[config.mk]
export PLATFORM = ihp-sg13g2
export DESIGN_NAME = uart_rx_param
export DESIGN_NICKNAME = d
export VERILOG_FILES = /design/src/rtl/uart_pkg.sv /design/src/rtl/uart_baud_tick.sv /design/src/rtl/uart_rx_param.sv
export SDC_FILE = /design/constraint.sdc
export NUM_CORES = 1
export LEC_CHECK = 0
export ABC_AREA = 1
export CORE_AREA = 25 25 100 103
export CTS_BUF_LIST = sg13g2_buf_16
export DETAILED_ROUTE_END_ITERATION = 6
export DIE_AREA = 0 0 125 128
export DONT_BUFFER_PORTS = 1
export HOLD_SLACK_MARGIN = 0.02
export PLACE_DENSITY = 0.91
export SLEW_MARGIN = 0
export SYNTH_ARGS = -nofsm -noshare
export SYNTH_HDL_FRONTEND = slang
export SYNTH_SLANG_ARGS = --single-unit
[constraint.sdc]
create_clock -name clk -period 2 [get_ports clk]
set_input_delay 0.3 -clock clk [delete_from_list [all_inputs] [get_ports clk]]
set_output_delay 0.3 -clock clk [all_outputs]
set_load 0.05 [all_outputs]
[src/rtl/uart_pkg.sv]
// Shared UART definitions: receiver state encoding, parity codes and the
// baud divider helper used by both receiver and transmitter.
package uart_pkg;

  typedef enum logic [2:0] {
    ST_IDLE,
    ST_START,
    ST_DATA,
    ST_PARITY,
    ST_STOP
  } uart_rx_state_t;

  localparam int UART_PAR_NONE = 0;
  localparam int UART_PAR_ODD  = 1;
  localparam int UART_PAR_EVEN = 2;

  // Clocks per oversample tick; clamped to 1 so a too-fast baud setting
  // still yields a legal divider instead of a zero-width counter.
  function automatic int uart_div(input int clk_freq, input int baud_rate,
                                  input int oversample);
    int d;
    d = clk_freq / (baud_rate * oversample);
    return (d < 1) ? 1 : d;
  endfunction

endpackage

[src/rtl/uart_baud_tick.sv]
// Free-running divider producing a one-clock tick every DIV clocks.
module uart_baud_tick #(
  parameter int DIV = 6
) (
  input  logic clk,
  input  logic rst,
  output logic tick
);

  localparam int            CW   = (DIV > 1) ? $clog2(DIV) : 1;
  localparam logic [CW-1:0] LAST = CW'(DIV - 1);

  logic [CW-1:0] cnt;

  // Count 0..DIV-1 and wrap.
  // NOTE: clocked state is always assigned with <= so every flop samples
  // pre-edge values regardless of process ordering.
  always_ff @(posedge clk) begin
    if (rst)              cnt <= '0;
    else if (cnt == LAST) cnt <= '0;
    else                  cnt <= cnt + 1'b1;
  end

  assign tick = (cnt == LAST);

endmodule

[src/rtl/uart_rx_param.sv]
// Oversampling UART receiver with valid/ready output and per-frame status.
// Build option: define UART_RX_MAJORITY_EN for 2-of-3 majority bit decisions
// (taken one tick later than the default single mid-bit sample).
module uart_rx_param
  import uart_pkg::*;
#(
  parameter int CLK_FREQ   = 1000000,
  parameter int BAUD_RATE  = 9600,
  parameter int OVERSAMPLE = 16,
  parameter int DATA_BITS  = 8,
  parameter int PARITY     = 0,
  parameter int STOP_BITS  = 1
) (
  input  logic                 clk,
  input  logic                 rst,
  input  logic                 rxd,
  output logic [DATA_BITS-1:0] rx_data,
  output logic                 rx_valid,
  input  logic                 rx_ready,
  output logic                 parity_err,
  output logic                 frame_err,
  output logic                 break_det,
  output logic                 overrun_err
);

  localparam int DIV = uart_div(CLK_FREQ, BAUD_RATE, OVERSAMPLE);
  localparam int SW  = $clog2(OVERSAMPLE);
  localparam int BW  = $clog2(DATA_BITS + 1);
`ifdef UART_RX_MAJORITY_EN
  localparam int MID = OVERSAMPLE / 2;
`else
  localparam int MID = OVERSAMPLE / 2 - 1;
`endif
  localparam logic [SW-1:0] SAMP_MID  = SW'(MID);
  localparam logic [SW-1:0] SAMP_LAST = SW'(OVERSAMPLE - 1);
  localparam logic [BW-1:0] BITS_LAST = BW'(DATA_BITS);
  localparam logic [BW-1:0] STOP_LAST = BW'(STOP_BITS - 1);

  logic                 rx_meta, rxs;
  logic                 tick;
  logic                 bit_val;
  uart_rx_state_t       state, state_n;
  logic [SW-1:0]        samp_cnt, samp_n;
  logic [BW-1:0]        bit_cnt, bit_n;
  logic [DATA_BITS-1:0] shift_reg, shift_n;
  logic                 par_acc, par_n;
  logic                 ferr, ferr_n;
  logic                 brk, brk_n;
  logic                 armed, armed_n;
  logic                 frame_done;
  logic                 perr_calc;

  uart_baud_tick #(.DIV(DIV)) u_tick (
    .clk  (clk),
    .rst  (rst),
    .tick (tick)
  );

  // Two-flop synchroniser; resets low so the line is never armed before
  // the real pin level has propagated through.
  always_ff @(posedge clk) begin
    if (rst) begin
      rx_meta <= 1'b0;
      rxs     <= 1'b0;
    end else begin
      rx_meta <= rxd;
      rxs     <= rx_meta;
    end
  end

`ifdef UART_RX_MAJORITY_EN
  logic [1:0] hist;

  // Keep the two previous tick samples for the 2-of-3 vote.
  always_ff @(posedge clk) begin
    if (rst)       hist <= '0;
    else if (tick) hist <= {hist[0], rxs};
  end

  assign bit_val = (hist[1] & hist[0]) | (hist[1] & rxs) | (hist[0] & rxs);
`else
  assign bit_val = rxs;
`endif

  // Parity verdict over data XOR parity bit accumulated in par_acc.
  assign perr_calc = (PARITY == UART_PAR_ODD)  ? ~par_acc :
                     (PARITY == UART_PAR_EVEN) ?  par_acc : 1'b0;

  // FSM and frame datapath registers.
  always_ff @(posedge clk) begin
    if (rst) begin
      state     <= ST_IDLE;
      samp_cnt  <= '0;
      bit_cnt   <= '0;
      shift_reg <= '0;
      par_acc   <= 1'b0;
      ferr      <= 1'b0;
      brk       <= 1'b0;
      armed     <= 1'b0;
    end else begin
      state     <= state_n;
      samp_cnt  <= samp_n;
      bit_cnt   <= bit_n;
      shift_reg <= shift_n;
      par_acc   <= par_n;
      ferr      <= ferr_n;
      brk       <= brk_n;
      armed     <= armed_n;
    end
  end

  // Next-state logic; everything advances only on an oversample tick.
  // NOTE: every variable gets its hold value first, so no branch can leave
  // one unassigned and infer a latch.
  always_comb begin
    state_n    = state;
    samp_n     = samp_cnt;
    bit_n      = bit_cnt;
    shift_n    = shift_reg;
    par_n      = par_acc;
    ferr_n     = ferr;
    brk_n      = brk;
    armed_n    = armed;
    frame_done = 1'b0;
    if (tick) begin
      case (state)
        ST_IDLE: begin
          if (rxs) begin
            armed_n = 1'b1;
          end else if (armed) begin
            state_n = ST_START;
            samp_n  = '0;
            bit_n   = '0;
            par_n   = 1'b0;
            ferr_n  = 1'b0;
            brk_n   = 1'b0;
          end
        end
        ST_START: begin
          samp_n = samp_cnt + 1'b1;
          if (samp_cnt == SAMP_MID && bit_val) begin
            state_n = ST_IDLE;
          end else if (samp_cnt == SAMP_LAST) begin
            state_n = ST_DATA;
            samp_n  = '0;
          end
        end
        ST_DATA: begin
          samp_n = (samp_cnt == SAMP_LAST) ? '0 : samp_cnt + 1'b1;
          if (samp_cnt == SAMP_MID) begin
            shift_n = {bit_val, shift_reg[DATA_BITS-1:1]};
            par_n   = par_acc ^ bit_val;
            bit_n   = bit_cnt + 1'b1;
          end
          if (samp_cnt == SAMP_LAST && bit_cnt == BITS_LAST) begin
            bit_n   = '0;
            state_n = (PARITY != UART_PAR_NONE) ? ST_PARITY : ST_STOP;
          end
        end
        ST_PARITY: begin
          samp_n = (samp_cnt == SAMP_LAST) ? '0 : samp_cnt + 1'b1;
          if (samp_cnt == SAMP_MID) par_n = par_acc ^ bit_val;
          if (samp_cnt == SAMP_LAST) state_n = ST_STOP;
        end
        ST_STOP: begin
          samp_n = (samp_cnt == SAMP_LAST) ? '0 : samp_cnt + 1'b1;
          if (samp_cnt == SAMP_MID) begin
            if (!bit_val) begin
              ferr_n = 1'b1;
              if (bit_cnt == '0 && shift_reg == '0) brk_n = 1'b1;
            end
            // Finish at the last stop mid-sample so back-to-back frames
            // are not missed; a bad stop leaves the line disarmed.
            if (bit_cnt == STOP_LAST) begin
              frame_done = 1'b1;
              state_n    = ST_IDLE;
              armed_n    = ~ferr_n;
            end else begin
              bit_n = bit_cnt + 1'b1;
            end
          end
        end
        default: state_n = ST_IDLE;
      endcase
    end
  end

  // Output holding register with valid/ready handshake and overrun pulse.
  always_ff @(posedge clk) begin
    if (rst) begin
      rx_data     <= '0;
      rx_valid    <= 1'b0;
      parity_err  <= 1'b0;
      frame_err   <= 1'b0;
      break_det   <= 1'b0;
      overrun_err <= 1'b0;
    end else begin
      overrun_err <= 1'b0;
      if (frame_done) begin
        if (!rx_valid || rx_ready) begin
          rx_data    <= shift_reg;
          parity_err <= perr_calc;
          frame_err  <= ferr_n;
          break_det  <= brk_n;
          rx_valid   <= 1'b1;
        end else begin
          overrun_err <= 1'b1;
        end
      end else if (rx_valid && rx_ready) begin
        rx_valid <= 1'b0;
      end
    end
  end

endmodule

==> impl_results.md, run 1 <==
* Run status: complete, no violations
* Cts bufs inserted at 9
* Post-Syn Area at 3540 um2
* Initial antenna violation count at 0
* Leakage at 118 nW
* CTS tree: done
* Worst-path cell chain: nand2b_1, nor2b_1, nor2b_2, nand2b_2, nor2b_2, buf_1, buf_1, a21oi_2
* Vias/cell at 5.70
* CP Class: reg -> reg
* DRT antenna net count at 0
* Yosys warns at 1
* Slew HR at 89.6%
* DR pass1 iterations at 4
* Worst-Skew Late Latency at 0.16 ns
* Via count at 1563
* Worst path arrival time at around 1.6 ns
* Drt drc at 0
* GR Util All Layers at 5.11%
* Routability cong. at 0.481
* Crit path max fanout at 8
* Hold path startpoint: rst
* Period Utilization, post-route at 76.7%
* Setup Skew at 0.00242 ns
* Deepest level of the CTS H-tree at 3
* Sink Count at 39
* Layout cell share with drive strength beyond 1 at 10.6%
* Initial Util at 63.0%
* Worst R2R Start: u_tick.cnt[0]
* Setup Total Neg Slack at 0 ns
* Vias in the first global route at 1542
* Max-fanout violation count at 0
* Final WL at 5610 um
* Max Slew Vio Count at 0
* Worst-path cell with the longest stage delay: dfrbpq_1
* Tap cells at 0
* Setup violations, final at 0
* Worst Hold Class: in -> reg
* Hold Buf Count CTS at 0
* Maxcap violations at 0
* Gate Count Post-Synth at 225
* Synthesized area per cell at ~16 um2
* First-pass GRT wire length at about 9200 um
* Post-CTS setup buffer count at 0
* Setup crit end kind: flip-flop
* Crit start category: flip-flop
* Die width at 125 um
* RSZ-0062 raised after global routing: no
* Die Area at around 16000 um2
* Die Height at 128 um
* Fin nets at about 280
* IO buf count at 0
* Worst EP required at just over 2 ns
* Routed len/inst at 20.5 um
* Largest net degree at the start of global routing at 15
* Resized Gates After CTS at 0
* Yosys cell types at 24
* Synthesis-stage register bit count at 39
* Post-DP HPWL at between 4000 and 5000 um
* Core box area at 5620 um2
* Power per standard cell area at between 400 and 500 nW/um2
* Setup crit start: u_tick.cnt[0]
* Crit path time final at 1.53 ns
* Largest stage delay on the critical path at around 0.22 ns
* IO Count at 17
* Root Buffer: buf_16
* Ant. Diodes at 0
* Clock transition at path regs at 0.02 ns
* Worst slew pin tran at 0.260 ns
* GR Overflow Total at 0
* Fmax at roughly 0.65 GHz
* Area delta synth->final at 18.3%
* Clk buf depth at 2
* Seq/Total Area, Yosys at 53.9%
* Initial DRC Count at 51
* Final Hold Vio Count at 0
* Worst Hold Margin at 0.196 ns
* VDD IR max at 3.46 mV
* Std cell rows at 20
[cells in the mapped netlist]
| master | count | area share, % |
|---|---|---|
| a21oi_1 | 22 | 5.6 |
| a21oi_2 | 10 | 4.1 |
| and2_1 | 1 | 0.26 |
| buf_1 | 3 | 0.61 |
| buf_4 | 2 | 0.82 |
| buf_8 | 2 | 1.3 |
| dfrbpq_1 | 39 | 54 |
| inv_1 | 26 | 4.0 |
| inv_2 | 2 | 0.41 |
| nand2_1 | 31 | 6.3 |
| nand2_2 | 2 | 0.61 |
| nand2b_1 | 6 | 1.5 |
| nand2b_2 | 2 | 0.82 |
| nand3_1 | 7 | 1.8 |
| nand4_1 | 4 | 1.2 |
| nor2_1 | 19 | 3.9 |
| nor2_2 | 2 | 0.61 |
| nor2b_1 | 7 | 1.8 |
| nor2b_2 | 2 | 0.72 |
| nor3_1 | 7 | 1.8 |
| o21ai_1 | 24 | 6.1 |
| tiehi | 1 | 0.20 |
| tielo | 1 | 0.20 |
| xnor2_1 | 3 | 1.2 |
[per-layer routing]
metal   up-vias  GRT usage (%)  routed length, um
Metal1      818              -                  -
Metal2      694           14.1               3140
Metal3       51           7.25               2260
Metal4        0              0                218
Metal5        -              0                  0
[report_power, final]
part           switching [mW]  internal (mW)  total (mW)
sequential            0.00319           1.07        1.07
clock                   0.240          0.654       0.894
combinational          0.0208        0.00878      0.0296
total                   0.264           1.73        1.99
[cells by family after synthesis]
family                    after synthesis  synth area share, %
AOI/OAI and AO/OA                      56                 15.9
xor gates and xnor gates                3                 1.23
buffers and inverters                  35                 7.17
DFF                                    39                 53.9
other                                   2                0.410
and+or+nand+nor                        90                 21.4
[stage by stage]
step | std cells | utilization [%] | instance area, um2 | power, mW | setup WS (ns)
finish | 274 | 74.5 | 4190 | 1.99 | 0.467
global route | 274 | 74.5 | 4190 | 2.04 | 0.322
CTS | 274 | 74.5 | 4190 | 2.00 | 0.470
detailed placement | 264 | 67.2 | 3780 | 1.10 | 0.497
global placement | 264 | 67.2 | 3780 | 1.10 | 0.579
floorplan | 263 | - | 3820 | 1.10 | 0.930
[path summary, 6_finish.rpt]
kind,slack (ns),to,cells after the start
setup reg to reg,0.47,rx_data[7],8
hold / removal,0.20,u_tick.cnt[0],1
hold reg to reg,0.26,bit_val,1
setup / recovery,0.47,rx_data[7],8
[cell usage in the layout, fill, tap and decap left out, drive strengths merged]
cell and count:
a21oi 32, and2 1, buf 17, dfrbpq 39, inv 29, nand2 33
nand2b 8, nand3 7, nand4 4, nor2 21, nor2b 9, nor3 7
o21ai 24, tiehi 39, tielo 1, xnor2 3
[cell type report]
type / instances / area (um2)
Clock buffer: 9 / 408
Clock inverter: 1 / 5.44
Fill cell: 238 / 1430
Inverter: 28 / 156
Multi-Input combinational cell: 149 / 1360
Sequential cell: 39 / 1910
Tie cell: 40 / 290
Timing Repair Buffer: 8 / 58.1
[worst max-delay path, delay by kind of cell (launching register included)]
family | cells | cell delay (ns)
AND/OR/NAND/NOR | 5 | 0.73
AO/OA/AOI/OAI | 1 | 0.08
buffers and inverters | 2 | 0.38
flip-flops | 1 | 0.22
(Power assumes the default switching activity.)
==> run 2, diff against run 1 <==
Settings changed: CORE_AREA 25 25 100 103 to 25 25 103 106, DIE_AREA 0 0 125 128 to 0 0 128 131, PLACE_DENSITY 0.91 to 0.85.
Clock period 2 ns to 1.5 ns, I/O delays scaled along.
==> impl_results.md, run 2 (synthesis gave the netlist of run 1 again) <==
* First-pass GRT wire length at 9060 um
* Routed length on Metal3 at 2190 um
* Fin nets at ~280
* Crit path max fanout at 8
* R2R Path End: break_det
* Final WL at ~5500 um
* CTS tree: done
* Max Slew Vio Count at 0
* Setup slack, reg-to-reg at between 0.1 and 0.15 ns
* RSZ-0062 raised after global routing: no
* Clk buf depth at 2
* Die width at between 100 and 150 um
* Deepest level of the CTS H-tree at 3
* Sink Count at 39
* Initial DRC Count at 127
* Worst-Skew Late Latency at ~0.16 ns
* Switching Share at 13.5%
* Worst-path cell with the longest stage delay: dfrbpq_1
* Power share of the combinational group at 1.5%
* CP Class: reg -> reg
* Largest stage delay on the critical path at 0.19 ns
* Drt drc at 0
* Worst slew pin tran at 0.263 ns
* Power per standard cell area at 631 nW/um2
* Largest net degree at the start of global routing at 15
* Setup crit start: bit_cnt[0]
* Crit path time final at 1.35 ns
* Worst Hold Margin at about 0.12 ns
* Worst Hold Class: in -> reg
* Setup crit end kind: flip-flop
* Routed len/inst at between 15 and 20 um
* Run status: complete, no violations
* Fmax at 0.740 GHz
* Int Power at 2.30 mW
* GR Overflow Total at 0
* Via count at 1544
* Routability cong. at 0.485
* CP endpoint: break_det
* Final Hold Vio Count at 0
* R2R depth at 9
* Tap cells at 0
* Hold Buf Count CTS at 0
* Clock power frac at around 45%
* Crit path buf inv count at 1
* Setup Total Neg Slack at 0 ns
* Core box area at 6130 um2
* Cell family with most CP delay: simple AND/OR/NAND/NOR gates
* Register Area at roughly 1900 um2
* DRT antenna net count at 0
* Root Buffer: buf_16
* Worst path arrival time at 1.38 ns
* Multi-input gate area at 1370 um2
* Crit start category: flip-flop
* Ant. Diodes at 0
* Layout cell share with drive strength beyond 1 at 11.6%
* Setup violations, final at 0
* Power, Total at 2.66 mW
* Initial Util at 57.8%
* Worst-path cell chain: nor2_1, nand2_1, nor2_1, nand2_1, nand2b_2, nor2b_2, buf_4, o21ai_1, a21oi_2
* Worst R2R Start: bit_cnt[0]
* Max-fanout violation count at 0
* WL Metal4 at ~230 um
* Initial antenna violation count at 0
* IO Count at 17
* DR pass1 iterations at 4
* Maxcap violations at 0
* Area delta synth->final at 19.1%
* Cts bufs inserted at 9
* Vias in the first global route at 1492
* Psw at 0.359 mW
* Slew HR at 89.5%
* Std cell rows at 21
* Worst EP required at ~1.5 ns
* Sequential power share at 53.5%
* Metal2 wire length at 3080 um
* IO buf count at 0
* GR Util All Layers at 4.94%
* VDD IR max at 4.66 mV
* Period Utilization, post-route at 90.0%
* Die Height at 131 um
* Most frequent cells in the layout: dfrbpq_1, tiehi, nand2_1
* Die Area at 16800 um2
* Clock transition at path regs at approximately 0.020 ns
* Number of fill cells at 302
* Setup Skew at between 0.004 and 0.005 ns
* CP Depth at 9
* Vias/cell at 5.59
* Leakage at 143 nW
* Post-DP HPWL at about 4100 um
-- run 2: cell types whose count changed in the layout (fill, tap and decap cells not counted), sizes merged --
cell  delta
buf      +2
-- run 2: layout make-up --
class	instances	area share [%]
clock buffers	9	9.67
clock inverters	1	0.129
inverters	28	3.70
multi-input cells	149	32.4
flip-flops and latches	39	45.3
tie cells	40	6.88
repair buffers	10	1.93
-- run 2: repair_timing --
action | in CTS | in global routing
setup endpoints to repair | 0 | 9
setup buffers | 0 | 2
resized for setup | 0 | 2
-- run 2: worst reg2reg max path, stage delays in order (launching register included) --
cell and delay (ns):
dfrbpq_1 0.19, nor2_1 0.11, nand2_1 0.11, nor2_1 0.12
nand2_1 0.09, nand2b_2 0.14, nor2b_2 0.10, buf_4 0.16
o21ai_1 0.10, a21oi_2 0.09
-- run 2: worst min-delay path by stage --
stage	slack [ns]	end	cells after the start	startpoint
finish	0.12	rx_meta	1	rst
detailed placement	0.26	bit_val	1	rx_meta
floorplan	0.25	bit_val	1	rx_meta
global placement	0.25	bit_val	1	rx_meta
CTS	0.12	bit_cnt[1]	1	rst
global route	0.11	rx_meta	1	rst
-- run 2: stage by stage --
| stage | setup WS [ns] | utilization, % | std cells | instance area (um2) |
|---|---|---|---|---|
| 3_3_place_gp | 0.161 | 61.7 | 264 | 3780 |
| 3_5_place_dp | 0.101 | 61.7 | 264 | 3780 |
| 2_1_floorplan | 0.430 | - | 263 | 3820 |
| 4_1_cts | 0.0459 | 68.4 | 274 | 4200 |
| 5_1_grt | 0.0457 | 68.8 | 276 | 4220 |
| 6_report | 0.149 | 68.8 | 276 | 4220 |
-- run 2: layer usage --
layer / track usage (%) / vias to the layer above / share of wire [%]
Metal1: - / 826 / -
Metal2: 13.3 / 672 / 56
Metal3: 7.03 / 46 / 40
Metal4: 0.0272 / 0 / 4.2
Metal5: 0 / - / 0
-- run 2: power groups by stage --
stage                     clock network [mW]  logic [mW]  registers [mW]
after global placement                     0      0.0360            1.44
after floorplan                            0      0.0358            1.43
final                                   1.20      0.0394            1.43
after CTS                               1.21      0.0367            1.43
after detailed placement                   0      0.0366            1.44
after global routing                    1.25      0.0463            1.43
==> run 3, diff against run 2 <==
--- a/config.mk
+++ b/config.mk
@@ -7,10 +7,10 @@
 export LEC_CHECK = 0
-export ABC_AREA = 1
-export CORE_AREA = 25 25 103 106
+export ABC_AREA = 0
+export CORE_AREA = 25 25 105 108
 export CTS_BUF_LIST = sg13g2_buf_16
 export DETAILED_ROUTE_END_ITERATION = 6
-export DIE_AREA = 0 0 128 131
+export DIE_AREA = 0 0 130 133
 export DONT_BUFFER_PORTS = 1
 export HOLD_SLACK_MARGIN = 0.02
-export PLACE_DENSITY = 0.85
+export PLACE_DENSITY = 0.86
 export SLEW_MARGIN = 0
==> constraint.sdc (replaced) <==
create_clock -name clk -period 1.5 [get_ports clk]
set_input_delay 0.075 -clock clk [delete_from_list [all_inputs] [get_ports clk]]
set_output_delay 0.075 -clock clk [all_outputs]
set_load 0.05 [all_outputs]
==> impl_results.md, run 3 <==
* Fin nets at 303
* Vias in the first global route at 1766
* Die width at 130 um
* Worst slew pin tran at 0.308 ns
* Crit path max fanout at 8
* Worst Hold Class: in -> reg
* Synth top area cells: dfrbpq_1, a21oi_1, nand2_1
* Max Slew Vio Count at 0
* Resized Gates After CTS at 0
* Metal3 Use GR at 7.55%
* Area delta synth->final at 19.9%
* Seq/Total Area, Yosys at ~50%
* Via count at 1903
* Finished Core Util at 72.3%
* Most frequent cells in the layout: dfrbpq_1, tiehi, a21oi_1
* Final WL at between 6000 and 7000 um
* Initial DRC Count at 180
* Ant. Diodes at 0
* Most common flop cell mapped by yosys: dfrbpq_1
* Worst setup margin at 0.113 ns
* Power per standard cell area at 587 nW/um2
* Drt drc at 0
* Synth top area share at around half
* Pre-CTS worst setup slack at 0.164 ns
* GR Util Metal4 at 0.0532%
* Deepest level of the CTS H-tree at 3
* Fmax at 0.721 GHz
* Largest family of logic cells by synthesized area: simple AND/OR/NAND/NOR gates
* Synth area leader: dfrbpq_1
* VDD IR max at between 3 and 4 mV
* Setup crit end kind: flip-flop
* DRT antenna net count at 0
* Crit path time final at between 1 and 1.5 ns
* IO Count at 17
* Die Area at between 15000 and 20000 um2
* Period Utilization, post-route at between 90 and 100%
* Most used routing layer: Metal2
* Post-DP HPWL at 4480 um
* Worst EP required at 1.53 ns
* Core box area at about 6300 um2
* Simple-Gate Fraction of Synth Area at 29.3%
* Worst-Skew Late Latency at roughly 0.16 ns
* Maxcap violations at 0
* IO buf count at 0
* Metal2 Track Usage GR at 15.3%
* Post-Syn Area at ~3800 um2
* Final Hold Vio Count at 0
* Setup Skew at 0.00200 ns
* Setup violations, final at 0
* Routed len/inst at about 23 um
* First-pass GRT wire length at 10800 um
* Cts bufs inserted at 9
* Top cells by count, synth: dfrbpq_1, a21oi_1, nand2_1
* Vias/cell at 6.39
* XOR/XNOR share of the synthesized area at 0%
* Std cell rows at 21
* DR pass1 iterations at 4
* Clock transition at path regs at 0.02 ns
* GR Util All Layers at 5.47%
* Tap cells at 0
* Initial antenna violation count at 0
* Root Buffer: buf_16
* Synthesized area per cell at around 16 um2
* Slew HR at 87.7%
* Setup Total Neg Slack at 0 ns
* Initial Util at 60.3%
* Sink Count at 39
* Yosys cell types at 33
* Max-fanout violation count at 0
* Synthesis-stage register bit count at 39
* Routability cong. at 0.484
* CP Class: reg -> reg
* Crit start category: flip-flop
* Most frequent cell after synthesis: dfrbpq_1
* Die Height at 133 um
* Yosys warns at 1
* Mux contribution to synthesized area at 0.479%
* Run status: complete, no violations
* Largest net degree at the start of global routing at 33
* Worst path arrival time at 1.41 ns
* Gate Count Post-Synth at 241
* GR Overflow Total at 0
* Setup slack, reg-to-reg at 0.11 ns
* Compound-gate portion of the synthesized area at 14.6%
* Leakage at around 140 nW
* Clk buf depth at 2
* Layout cell share with drive strength beyond 1 at 5.70%
* CTS tree: done
-- run 3: cell types whose count changed after synthesis, moves of 5 or more --
cell / previous run / this run
a21oi_1: 22 / 34
buf_1: 3 / 11
o21ai_1: 24 / 11
a21o_1: 0 / 6
nand3b_1: 0 / 7
nor2_1: 19 / 11
a21oi_2: 10 / 0
nand3_1: 7 / 14
nor4_1: 0 / 5
nor3_1: 7 / 15
inv_1: 26 / 7
-- run 3: path summary, 6_finish.rpt --
check / start / end / depth (start not counted)
worst max-delay path: samp_cnt[0] / rx_data[5] / 6
worst min-delay path: rst / brk / 2
worst max register to register: samp_cnt[0] / rx_data[5] / 6
worst min register to register: rx_meta / bit_val / 1
-- run 3: routing by layer --
layer	routed length, um	vias to the layer above	part of all wire [%]
Metal2	3660	852	53
Metal5	0	-	0
Metal1	-	960	-
Metal4	430	0	6.2
Metal3	2790	91	41
-- run 3: where the power goes --
part	switching (mW)	internal, mW
Sequential	0.00407	1.42
Combinational	0.0281	0.0136
Clock	0.332	0.871
Total	0.364	2.30
-- run 3: through the flow --
step | instances | instance area [um2] | hold slack (ns) | power (mW)
after detailed placement | 274 | 4010 | 0.148 | 1.46
final | 298 | 4550 | 0.0337 | 2.67
after CTS | 286 | 4460 | 0.0243 | 2.68
after global routing | 298 | 4550 | 0.0230 | 2.72
after global placement | 274 | 4010 | 0.149 | 1.46
after floorplan | 279 | 4070 | 0.165 | 1.46
-- run 3: repair_timing --
| item | 4_1_cts | 5_1_grt |
|---|---|---|
| setup endpoints to repair | 0 | 16 |
| hold buffers | 2 | 0 |
| hold endpoints to repair | 32 | 0 |
| setup buffers | 0 | 7 |
-- run 3: logic make-up after synthesis --
kind of cell | Yosys count
multiplexers | 1
flip-flops | 39
AND/OR/NAND/NOR | 119
AO/OA/AOI/OAI | 56
buffers and inverters | 24
other | 2
-- run 3: layout make-up --
class | count | area (um2)
flip-flops and latches | 39 | 1910
fillers | 276 | 1740
multi-input cells | 176 | 1680
clock buffers | 9 | 408
tie cells | 40 | 290
repair buffers | 25 | 201
inverters | 8 | 45.4
clock inverters | 1 | 5.44
-- run 3: worst max-delay path, stage by stage, from the launching register on --
cell      delay (ns)
dfrbpq_1        0.24
nand3_1         0.21
nor3_2          0.21
and4_1          0.19
buf_1           0.17
nand2_1         0.12
a21oi_1         0.10
